==> config.mk <==
export PLATFORM = asap7
export DESIGN_NAME = fru_pla_cfg_ctrl
export DESIGN_NICKNAME = d
export VERILOG_FILES = /design/src/rtl/fru_pla_cfg_ctrl.sv
export SDC_FILE = /design/constraint.sdc
export NUM_CORES = 1
export LEC_CHECK = 0
export CORE_MARGIN = 1
export CORE_UTILIZATION = 60
export CORNER = WC
export CTS_CLUSTER_SIZE = 10
export DETAILED_ROUTE_END_ITERATION = 10
export DONT_BUFFER_PORTS = 1
export HOLD_SLACK_MARGIN = 3.0
export PLACE_DENSITY = 0.78
export SYNTH_ARGS = -nofsm -noshare
export SYNTH_HDL_FRONTEND = slang
export SYNTH_SLANG_ARGS = --single-unit
export TNS_END_PERCENT = 10
==> constraint.sdc <==
# times in ps, capacitances in fF
create_clock -name clk -period 471 [get_ports clk]
set_clock_uncertainty 5 [all_clocks]
set_input_delay 94.2 -clock clk [delete_from_list [all_inputs] [get_ports clk]]
set_output_delay 94.2 -clock clk [all_outputs]
set_load 1 [all_outputs]
==> src/rtl/fru_pla_cfg_ctrl.sv <==
// Shadow/active configuration store for the segmented FRU PLA with atomic commit.
// Optional readback port enabled by defining FRU_PLA_CFG_READBACK_EN.
module fru_pla_cfg_ctrl #(
   parameter int INPUT_SIZE   = 2,
   parameter int OUTPUT_SIZE  = 4,
   parameter int SEGMENT_SIZE = 2,
   parameter int DRAIN_CYCLES = 2,
   localparam int SEL_W   = (INPUT_SIZE > 1) ? $clog2(INPUT_SIZE) : 1,
   localparam int ADDR_W  = (OUTPUT_SIZE > 1) ? $clog2(OUTPUT_SIZE) : 1,
   localparam int MASK_W  = 2**SEGMENT_SIZE,
   localparam int MUX_W   = SEGMENT_SIZE*SEL_W,
   localparam int ENTRY_W = MUX_W + MASK_W
)(
   input  logic                          clk,
   input  logic                          rst_n,
   input  logic                          CfgValid,
   output logic                          CfgReady,
   input  logic                          CfgCommit,
   input  logic [ADDR_W-1:0]             CfgAddr,
   input  logic [ENTRY_W-1:0]            CfgData,
   input  logic                          ErrClr,
   output logic                          CfgErr,
`ifdef FRU_PLA_CFG_READBACK_EN
   input  logic [ADDR_W-1:0]             RdAddr,
   output logic [ENTRY_W-1:0]            RdData,
   output logic                          RdDirty,
`endif
   output logic [OUTPUT_SIZE*MUX_W-1:0]  RegMux,
   output logic [OUTPUT_SIZE*MASK_W-1:0] RegMintermORSelect,
   output logic                          FruEnable,
   output logic [7:0]                    CommitCount,
   output logic                          Busy
);

   typedef enum logic [1:0] {IDLE, DRAIN, SWAP} state_t;

   state_t                 state_q, state_d;
   logic [7:0]             cnt_q, cnt_d;
   logic [ENTRY_W-1:0]     shadow_q [OUTPUT_SIZE];
   logic [ENTRY_W-1:0]     active_q [OUTPUT_SIZE];
   logic [OUTPUT_SIZE-1:0] dirty_q;
   logic                   err_q;
   logic [7:0]             ccnt_q;
   logic                   hs, wr_hs, cm_hs, addr_ok;

   assign FruEnable   = (state_q == IDLE);
   assign CfgReady    = FruEnable;
   assign Busy        = !FruEnable;
   assign CfgErr      = err_q;
   assign CommitCount = ccnt_q;

   assign hs    = CfgValid && CfgReady;
   assign wr_hs = hs && !CfgCommit;
   assign cm_hs = hs && CfgCommit;

   // Range check on the write address without width-mismatched compares.
   always_comb begin
      addr_ok = 1'b0;
      for (int i = 0; i < OUTPUT_SIZE; i++)
         if (CfgAddr == ADDR_W'(i)) addr_ok = 1'b1;
   end

   // Next-state and drain counter.
   always_comb begin
      state_d = state_q;
      cnt_d   = cnt_q;
      unique case (state_q)
         IDLE: begin
            if (cm_hs && (dirty_q != '0)) begin
               if (DRAIN_CYCLES == 0) begin
                  state_d = SWAP;
               end else begin
                  state_d = DRAIN;
                  cnt_d   = 8'(DRAIN_CYCLES - 1);
               end
            end
         end
         DRAIN: begin
            if (cnt_q == 8'd0) state_d = SWAP;
            else cnt_d = cnt_q - 8'd1;
         end
         SWAP:    state_d = IDLE;
         default: state_d = IDLE;
      endcase
   end

   // State register.
   always_ff @(posedge clk or negedge rst_n) begin
      if (!rst_n) begin
         state_q <= IDLE;
         cnt_q   <= 8'd0;
      end else begin
         state_q <= state_d;
         cnt_q   <= cnt_d;
      end
   end

   // Shadow writes, dirty tracking and the atomic swap into active.
   always_ff @(posedge clk or negedge rst_n) begin
      if (!rst_n) begin
         for (int i = 0; i < OUTPUT_SIZE; i++) begin
            shadow_q[i] <= '0;
            active_q[i] <= '0;
         end
         dirty_q <= '0;
         ccnt_q  <= 8'd0;
      end else if (state_q == SWAP) begin
         for (int i = 0; i < OUTPUT_SIZE; i++)
            if (dirty_q[i]) active_q[i] <= shadow_q[i];
         dirty_q <= '0;
         ccnt_q  <= ccnt_q + 8'd1;
      end else if (wr_hs) begin
         for (int i = 0; i < OUTPUT_SIZE; i++) begin
            if (CfgAddr == ADDR_W'(i)) begin
               shadow_q[i] <= CfgData;
               dirty_q[i]  <= 1'b1;
            end
         end
      end
   end

   // Sticky error; a new out-of-range write beats a clear.
   always_ff @(posedge clk or negedge rst_n) begin
      if (!rst_n) err_q <= 1'b0;
      else if (wr_hs && !addr_ok) err_q <= 1'b1;
      else if (ErrClr) err_q <= 1'b0;
   end

   for (genvar g = 0; g < OUTPUT_SIZE; g++) begin : g_flat
      assign RegMux[g*MUX_W +: MUX_W] =
         active_q[g][ENTRY_W-1:MASK_W];
      assign RegMintermORSelect[g*MASK_W +: MASK_W] =
         active_q[g][MASK_W-1:0];
   end

`ifdef FRU_PLA_CFG_READBACK_EN
   // Registered readback of the active entry and its dirty bit.
   always_ff @(posedge clk or negedge rst_n) begin
      if (!rst_n) begin
         RdData  <= '0;
         RdDirty <= 1'b0;
      end else begin
         RdData  <= '0;
         RdDirty <= 1'b0;
         for (int i = 0; i < OUTPUT_SIZE; i++) begin
            if (RdAddr == ADDR_W'(i)) begin
               RdData  <= active_q[i];
               RdDirty <= dirty_q[i];
            end
         end
      end
   end
`endif

endmodule

==> results.tsv, run 1 <==
stage	metric	value	unit
synthesis	Cells after Synth	288	
synthesis	post-synthesis simple-gate area fraction	15.7	%
cts	CTS buffer count	9	
sta	final setup TNS	0	ps
finish	Core Util, Final	69.4	%
setup_path	startpoint class of the critical path	flip-flop	
detailed_routing	average wire per standard cell	1.62	um
setup_path	CP required	534	ps
synthesis	Synth top area share	57.8	%
floorplan	Initial Util	61.2	%
detailed_routing	DRT iter0 DRCs	61	
synthesis	Adder-Cell Fraction of Synth Area	0	%
grt	vias in the first global route	2466	
sta	max_slew headroom	43.8	%
detailed_routing	routed vias	2732	
floorplan	row count	32	
grt	global route overflow	0	
sta	RSZ-0062 raised after global routing	no	
cts	Setup Buffers After CTS	0	
status	status	complete, no violations	
detailed_routing	Total Wirelength	704	um
power_and_ir_drop	Clock Power Share	45.3	%
cts	htree depth	3	
power_and_ir_drop	NetSw	0.0000550	W
power_and_ir_drop	Comb power frac	4.3	%
sta	Min Clock Period, post-route	432	ps
cts	Max Buffers Root-to-Sink	2	
setup_path	Worst Path Buf+Inv	1	
synthesis	total number of yosys warnings	1	
setup_path	slowest stage delay, CP	135	ps
synthesis	main flop type after synthesis	DFFASRHQNx1	
finish	Antenna Cells	0	
synthesis	Synth area leaders	DFFASRHQNx1, OA21x2, NAND2x1	
synthesis	distinct cell type count after synthesis	29	
synthesis	synthesized flop and latch total	70	
setup_path	CP Capture Type	flip-flop	
sta	final worst-path cycle share	91.6	%
cts	Clock Sinks	70	
hold_path	Hold WC Path Type	input port to async pin	
floorplan	Die W	10.8	um
detailed_routing	antenna viol nets, final	0	
grt	total global-route track usage	7.99	%
detailed_routing	drt via density	6.29	
power_and_ir_drop	leakage	517	nW
finish	nets@finish	378	
synthesis	sequential area share after synthesis	57.8	%
setup_path	Worst EP arrival	494	ps
finish	Area Growth Syn to Fin	13.5	%
sta	final hold violations	0	
floorplan	die height	10.8	um
cts	clock transition at the registers of the reported paths	53	ps
synthesis	Yosys top cell by area	DFFASRHQNx1	
finish	share of layout cells above drive strength 1	24.1	%
synthesis	largest family of logic cells by synthesized area	compound AO/OA/AOI/OAI gates	
setup_path	cells along the critical path	INVx1, AND3x1, OA21x2	
power_and_ir_drop	PD cells	3590	mW/mm^2
sta	max-slew violations	0	
grt	largest net degree at the start of global routing	71	
placed_design	HPWL Detailed	487	um
cts	CTS root buf	BUFx2	
placed_design	GPL Wtd Cong	0.522	
setup_path	Worst path slowest cell	DFFASRHQNx1	
floorplan	core area	75.1	sq um
power_and_ir_drop	Switching Share	29.4	%
placed_design	quantity of I/O buffers inserted on ports	0	
synthesis	FFs w/ async S/R, synth	100	%
floorplan	area of the die	116	sq um
cts	CTS tree	done	
cts	Clock Latency Late Sink	97	ps
setup_path	CP top delay family	flip-flops	
sta	Worst Max-Slew Pin Slew	180	ps
flow_run	Max Cap Viol	0	
synthesis	Mapped Area	45.9	sq um
synthesis	Compound-Gate Fraction of Synth Area	17.2	%
sta	achievable clock frequency	2320	MHz
detailed_routing	DR pass1 iterations	2	
power_and_ir_drop	worst vdd ir	0.978	mV
sta	final setup vio count	0	
floorplan	I/O pin count	49	
setup_path	crit path max fanout	12	
detailed_routing	DRC viols	0	
synthesis	mean area per synthesized cell	0.160	sq um
power_and_ir_drop	sequential power share	50.4	%
grt	first-pass GRT wire length	1.14	mm
power_and_ir_drop	Internal	0.000132	W
setup_path	WS Path Type	flip-flop to flip-flop	
cts	# hold bufs at CTS	8	
synthesis	xor and xnor area share after synthesis	2.51	%
## metal layers
layer | up-vias | wire length (um) | part of all wire [%] | track usage, %
M1 | 1003 | - | - | -
M2 | 1538 | 257 | 37 | 17.9
M3 | 158 | 334 | 47 | 15.3
M4 | 33 | 87 | 12 | 4.16
M5 | 0 | 24 | 3.4 | 2.27
M6 | 0 | 0 | 0 | 0
M7 | - | 0 | 0 | 0
## cell usage in the layout, fill, tap and decap left out
cell         instances
OR5x1                2
TIEHIx1             70
INVx3                2
OR2x2                1
INVx5                1
AO21x1               2
AO22x1               1
NAND2x2              1
XNOR2x2              5
BUFx10               1
XNOR2x1              2
AO32x1               1
OR4x1                6
AND4x1               2
OR3x1                4
AO211x2              1
TIELOx1              1
BUFx2               17
NAND3x1              2
OAI21x1              5
INVx4                1
AND5x1               1
BUFx8                3
AOI211x1             1
AOI21x1              9
AND3x1               6
OA22x2               1
AND2x2               3
OA21x2              52
DFFASRHQNx1         70
NAND2x1             50
INVx1               46
## through the flow
stage	hold slack, ps	cells	power (W)	setup WS (ps)	cell area, sq um
2_1_floorplan	61.0	357	0.000101	109	49.0
3_3_place_gp	62.4	410	0.000101	54.6	49.9
3_5_place_dp	62.4	410	0.000101	53.0	49.9
4_1_cts	25.0	434	0.000188	41.4	52.1
5_1_grt	16.5	434	0.000193	29.5	52.1
6_report	20.1	434	0.000187	39.4	52.1
## cell families (layout without fill, tap and decap cells)
| family | count (synthesis) | after routing |
|---|---|---|
| AND/OR/NAND/NOR | 78 | 78 |
| AO/OA/AOI/OAI | 73 | 73 |
| flip-flops | 70 | 70 |
| buffers and inverters | 58 | 71 |
| XOR/XNOR | 7 | 7 |
| other | 2 | 71 |
## area by class of cell
class	instances	area, sq um
Fill cell	415	23.0
Inverter	46	2.01
Timing Repair Buffer	9	0.758
Clock buffer	12	1.21
Clock inverter	4	0.335
Multi-Input combinational cell	158	16.3
Tie cell	71	3.11
Sequential cell	70	26.5
Tap cell	64	1.87
## flip-flops by register name (all words and copies together), names as in the netlist
| name | count |
|---|---|
| RegMintermORSelect | 16 |
| dirty_q | 4 |
| CommitCount | 8 |
| shadow_q | 24 |
| state_q | 2 |
| cnt_q | 8 |
| RegMux | 8 |
## worst paths after layout
kind / startpoint / to / slack (ps) / cells after the start
setup / recovery: state_q[1] / RegMux[4] / 39 / 3
hold / removal: rst_n / RegMintermORSelect[1] / 20 / 2
min in group clk: CfgData[4] / shadow_q[4] / 26 / 2
setup reg to reg: state_q[1] / RegMux[4] / 39 / 3
hold reg to reg: cnt_q[7] / cnt_q[7] / 77 / 1
max in group asynchronous: rst_n / RegMintermORSelect[8] / 377 / 2
## Yosys cell counts, drive strengths merged, types with 3 or more instances
cell type / instances
INV: 46
BUF: 12
XNOR2: 7
OA21: 52
NAND2: 51
OR4: 6
AOI21: 9
OAI21: 5
OR3: 4
DFFASRHQN: 70
AND3: 6
AND2: 3
## power by group through the flow
stage | Sequential [W] | Clock [W] | Combinational (W)
after floorplan | 0.0000976 | 0 | 0.00000368
after global placement | 0.0000976 | 0 | 0.00000355
after detailed placement | 0.0000976 | 0 | 0.00000356
after CTS | 0.0000943 | 0.0000860 | 0.00000798
after global routing | 0.0000943 | 0.0000902 | 0.00000875
final | 0.0000943 | 0.0000849 | 0.00000805
No activity file was read; power rests on OpenSTA's default activity.
==> run 2: changes to the inputs <==
- SETUP_SLACK_MARGIN: default -> 50.0
==> run 2 against run 1 <==
Non-clock buffer count unchanged. Register-to-register slack gained 7 ps. Die area unchanged. Fmax increased by 1.7%. Sequential cell count did not move. Via count shrank 0.11%. Critical path type unchanged. Largest cell class unchanged. Highest routed layer unchanged.
==> results.tsv, run 2 (synthesis gave the netlist of run 1 again) <==
stage	metric	value	unit
status	status	complete, no violations	
cts	clock transition at the registers of the reported paths	53	ps
sta	RSZ-0062 raised after global routing	yes	
floorplan	I/O pin count	49	
sta	final worst-path cycle share	90.1	%
sta	max-slew violations	0	
detailed_routing	routed vias	2729	
cts	Max Buffers Root-to-Sink	2	
setup_path	Worst EP arrival	487	ps
grt	global route overflow	0	
floorplan	die height	10.8	um
finish	Storage cell area	26.5	sq um
floorplan	row count	32	
detailed_routing	M3 WL	335	um
sta	max_slew headroom	43.5	%
sta	achievable clock frequency	2360	MHz
detailed_routing	DRT iter0 DRCs	65	
detailed_routing	Total Wirelength	705	um
detailed_routing	average wire per standard cell	1.62	um
power_and_ir_drop	PD cells	3590	mW/mm^2
detailed_routing	M2 wire length	259	um
finish	max reg flops	24	
placed_design	worst slack, placed	53.0	ps
sta	final hold violations	0	
finish	nets@finish	378	
sta	Worst Max-Slew Pin Slew	181	ps
grt	total global-route track usage	7.99	%
setup_path	CP required	534	ps
finish	Area Growth Syn to Fin	13.6	%
detailed_routing	drt via density	6.29	
power_and_ir_drop	worst vdd ir	0.977	mV
finish	largest register by flop count	shadow_q	
flow_run	Max Cap Viol	0	
floorplan	Initial Util	61.2	%
placed_design	HPWL Detailed	487	um
finish	commonest cells after routing, fill and taps aside	DFFASRHQNx1, TIEHIx1, OA21x2, NAND2x1, INVx1	
placed_design	quantity of I/O buffers inserted on ports	0	
sta	Min Clock Period, post-route	424	ps
finish	fillcell total	419	
floorplan	area of the die	116	sq um
hold_path	Hold WC Path Type	input port to async pin	
cts	Clock Latency Late Sink	97	ps
cts	CTS buffer count	9	
detailed_routing	antenna viol nets, final	0	
finish	Antenna Cells	0	
cts	Setup Buffers After CTS	0	
floorplan	core area	75.1	sq um
grt	first-pass GRT wire length	1.14	mm
cts	Clock Sinks	70	
sta	worst setup margin	46.5	ps
floorplan	Die W	10.8	um
setup_path	startpoint class of the critical path	flip-flop	
detailed_routing	DRC viols	0	
placed_design	GPL Wtd Cong	0.522	
sta	final setup TNS	0	ps
cts	htree depth	3	
setup_path	CP Capture Type	flip-flop	
sta	final setup vio count	0	
finish	share of layout cells above drive strength 1	24.9	%
finish	area of the multi-input gates	16.3	sq um
detailed_routing	DR pass1 iterations	2	
grt	largest net degree at the start of global routing	71	
cts	CTS tree	done	
setup_path	WS Path Type	flip-flop to flip-flop	
cts	CTS root buf	BUFx2	
power_and_ir_drop	leakage	520	nW
setup_path	crit path max fanout	12	
detailed_routing	wire length on M4	86	um
grt	vias in the first global route	2466	
==> run 2: path summary, 6_finish.rpt <==
kind | depth (start not counted) | end | slack (ps) | startpoint
max in group asynchronous | 2 | RegMintermORSelect[8] | 377 | rst_n
max | 3 | RegMintermORSelect[6] | 47 | state_q[1]
max reg2reg | 3 | RegMintermORSelect[6] | 47 | state_q[1]
min in group clk | 2 | shadow_q[0] | 26 | CfgData[0]
min reg2reg | 1 | cnt_q[7] | 77 | cnt_q[7]
min | 2 | RegMintermORSelect[1] | 20 | rst_n
==> run 2: what timing repair did <==
| item | CTS | global route |
|---|---|---|
| endpoints found under the hold margin | 94 | 0 |
| hold buffers | 8 | 0 |
| endpoints found under the setup margin | 20 | 38 |
==> run 2: cell type report <==
cell class	instances	share of cell area [%]
repair buffers	9	1.45
inverters	46	3.86
clock inverters	4	0.643
flip-flops and latches	70	50.9
multi-input cells	158	31.3
clock buffers	12	2.32
well taps	64	3.58
tie cells	71	5.95
==> run 2: worst max-delay path: stages, from the launching register on <==
cell and delay [ps]:
DFFASRHQNx1 135, INVx1 80, AND3x1 114, OA21x2 61
==> run 2: metrics by stage <==
stage	hold slack (ps)	area [sq um]	cells	total power [W]	utilization, %
6_report	19.8	52.2	434	0.000187	69.4
5_1_grt	16.5	52.2	434	0.000193	69.4
4_1_cts	25.0	52.1	434	0.000188	69.4
3_5_place_dp	62.4	49.9	410	0.000101	66.4
3_3_place_gp	62.4	49.9	410	0.000101	66.4
2_1_floorplan	61.0	49.0	357	0.000101	-
==> run 2: power by group <==
part | internal [W] | switching, W
clock network | 0.0000366 | 0.0000483
logic | 0.000000973 | 0.00000676
registers | 0.0000941 | 0
total | 0.000132 | 0.0000551
==> run 2: metal layers <==
metal	share of wire (%)	track usage, %
M7	0	0
M3	48	15.3
M4	12	4.16
M2	37	17.9
M5	3.4	2.27
M6	0	0
==> run 3: changes to the inputs <==
- HOLD_SLACK_MARGIN: 3.0 -> 6.0
- MAX_ROUTING_LAYER: default -> M5
==> run 3 against run 2 <==
Critical path depth stayed put. Routed wire length up 2.7%. Sequential share of layout area grew 0.17 points. Combinational power barely moved. Count of clock-buffer cells in the layout fell by 2. Non-clock buffer count is the same. Die area stayed put. Via count shrank 1.4%. Largest power group unchanged. Global-route usage rose by 2.6 points. Critical path type unchanged. Cell area down 0.34%.
==> results.tsv, run 3 (synthesis gave the netlist of run 1 again) <==
stage	metric	value	unit
status	status	complete, no violations	
power_and_ir_drop	worst vdd ir	1.02	mV
cts	Max Buffers Root-to-Sink	2	
cts	clock transition at the registers of the reported paths	58	ps
grt	largest net degree at the start of global routing	71	
placed_design	quantity of I/O buffers inserted on ports	0	
detailed_routing	Total Wirelength	724	um
detailed_routing	drt via density	6.20	
finish	Area Growth Syn to Fin	13.2	%
finish	fillcell total	408	
grt	total global-route track usage	10.6	%
sta	final setup TNS	0	ps
cts	Clock Latency Late Sink	97	ps
detailed_routing	max layer used	M5	
detailed_routing	antenna viol nets, final	0	
sta	max-slew violations	0	
grt	first-pass GRT wire length	1.15	mm
placed_design	GPL Wtd Cong	0.583	
finish	share of layout cells above drive strength 1	24.6	%
grt	global route overflow	0	
detailed_routing	M2 wire length	265	um
floorplan	area of the die	116	sq um
floorplan	Initial Util	61.2	%
power_and_ir_drop	Switching Share	32.5	%
finish	area of the multi-input gates	16.3	sq um
cts	CTS buffer count	9	
detailed_routing	wire length on M4	85	um
detailed_routing	DR pass1 iterations	2	
detailed_routing	M3 WL	344	um
finish	Antenna Cells	0	
power_and_ir_drop	Comb power frac	4.5	%
setup_path	CP Capture Type	flip-flop	
power_and_ir_drop	sequential power share	52.1	%
detailed_routing	DRC viols	0	
placed_design	Area after DPL	49.9	sq um
power_and_ir_drop	NetSw	0.0000588	W
setup_path	Worst EP arrival	487	ps
cts	CTS tree	done	
floorplan	die height	10.8	um
finish	max reg flops	24	
power_and_ir_drop	Clock Power Share	43.4	%
flow_run	Max Cap Viol	0	
finish	final instance area	52.0	sq um
floorplan	Die W	10.8	um
sta	final hold violations	0	
grt	vias in the first global route	2418	
floorplan	row count	32	
cts	htree depth	3	
sta	max_slew headroom	44.5	%
finish	commonest cells after routing, fill and taps aside	DFFASRHQNx1, TIEHIx1, OA21x2, NAND2x1, INVx1	
cts	CTS root buf	BUFx2	
hold_path	Hold WC Path Type	input port to async pin	
cts	Clock Sinks	70	
power_and_ir_drop	Total Power	0.000181	W
sta	RSZ-0062 raised after global routing	yes	
sta	final worst-path cycle share	89.6	%
finish	nets@finish	378	
cts	Setup Buffers After CTS	0	
detailed_routing	average wire per standard cell	1.67	um
setup_path	crit path max fanout	12	
finish	Storage cell area	26.5	sq um
finish	largest register by flop count	shadow_q	
power_and_ir_drop	leakage	516	nW
setup_path	WS Path Type	flip-flop to flip-flop	
setup_path	CP required	536	ps
sta	Worst Max-Slew Pin Slew	177	ps
placed_design	HPWL Detailed	504	um
floorplan	I/O pin count	49	
power_and_ir_drop	PD cells	3480	mW/mm^2
setup_path	startpoint class of the critical path	flip-flop	
sta	final setup vio count	0	
sta	achievable clock frequency	2370	MHz
sta	Min Clock Period, post-route	422	ps
detailed_routing	DRT iter0 DRCs	49	
power_and_ir_drop	Internal	0.000122	W
floorplan	core area	75.1	sq um
detailed_routing	routed vias	2692	
run 3: worst paths after layout:
kind / from / end / slack, ps / cells past startpoint
max reg2reg: state_q[1] / RegMux[0] / 49 / 3
min in group clk: CfgData[4] / shadow_q[4] / 25 / 2
min reg2reg: cnt_q[7] / cnt_q[7] / 75 / 1
max in group asynchronous: rst_n / RegMintermORSelect[11] / 382 / 2
max: state_q[1] / RegMux[0] / 49 / 3
min: rst_n / CommitCount[4] / 23 / 2
run 3: routing by layer:
metal	up-vias	track usage (%)
M7	-	-
M6	0	-
M5	0	2.98
M4	36	3.19
M3	162	15.5
M2	1491	18.6
M1	1003	-
run 3: per-stage QoR:
step / instances / util (%) / worst slack, ps / hold slack, ps
final: 434 / 69.2 / 48.9 / 23.4
after floorplan: 357 / - / 109 / 61.0
after detailed placement: 410 / 66.4 / 54.9 / 62.4
after global routing: 434 / 69.2 / 33.6 / 13.4
after CTS: 434 / 69.2 / 48.3 / 22.8
after global placement: 410 / 66.4 / 54.5 / 62.5
run 3: power groups by stage:
stage          sequential, W   clock, W  combinational [W]
2_1_floorplan      0.0000976          0         0.00000368
3_3_place_gp       0.0000976          0         0.00000355
3_5_place_dp       0.0000976          0         0.00000356
4_1_cts            0.0000943  0.0000789         0.00000798
5_1_grt            0.0000943  0.0000837         0.00000884
6_report           0.0000943  0.0000785         0.00000809
run 3: worst max-delay path: stages (launching register included):
cell	delay [ps]
DFFASRHQNx1	136
INVx1	79
AND3x1	113
OA21x2	60
run 3: layout make-up:
cell class,count,area share (%)
repair buffers,9,1.46
inverters,46,3.87
tie cells,71,5.97
multi-input cells,158,31.4
flip-flops and latches,70,51.0
clock buffers,10,1.60
clock inverters,6,1.07
well taps,64,3.59
run 3: what timing repair did:
action / in CTS / in global routing
hold endpoints to repair: 94 / 0
hold buffers: 8 / 0
pin swaps: 0 / 0
setup endpoints to repair: 11 / 44
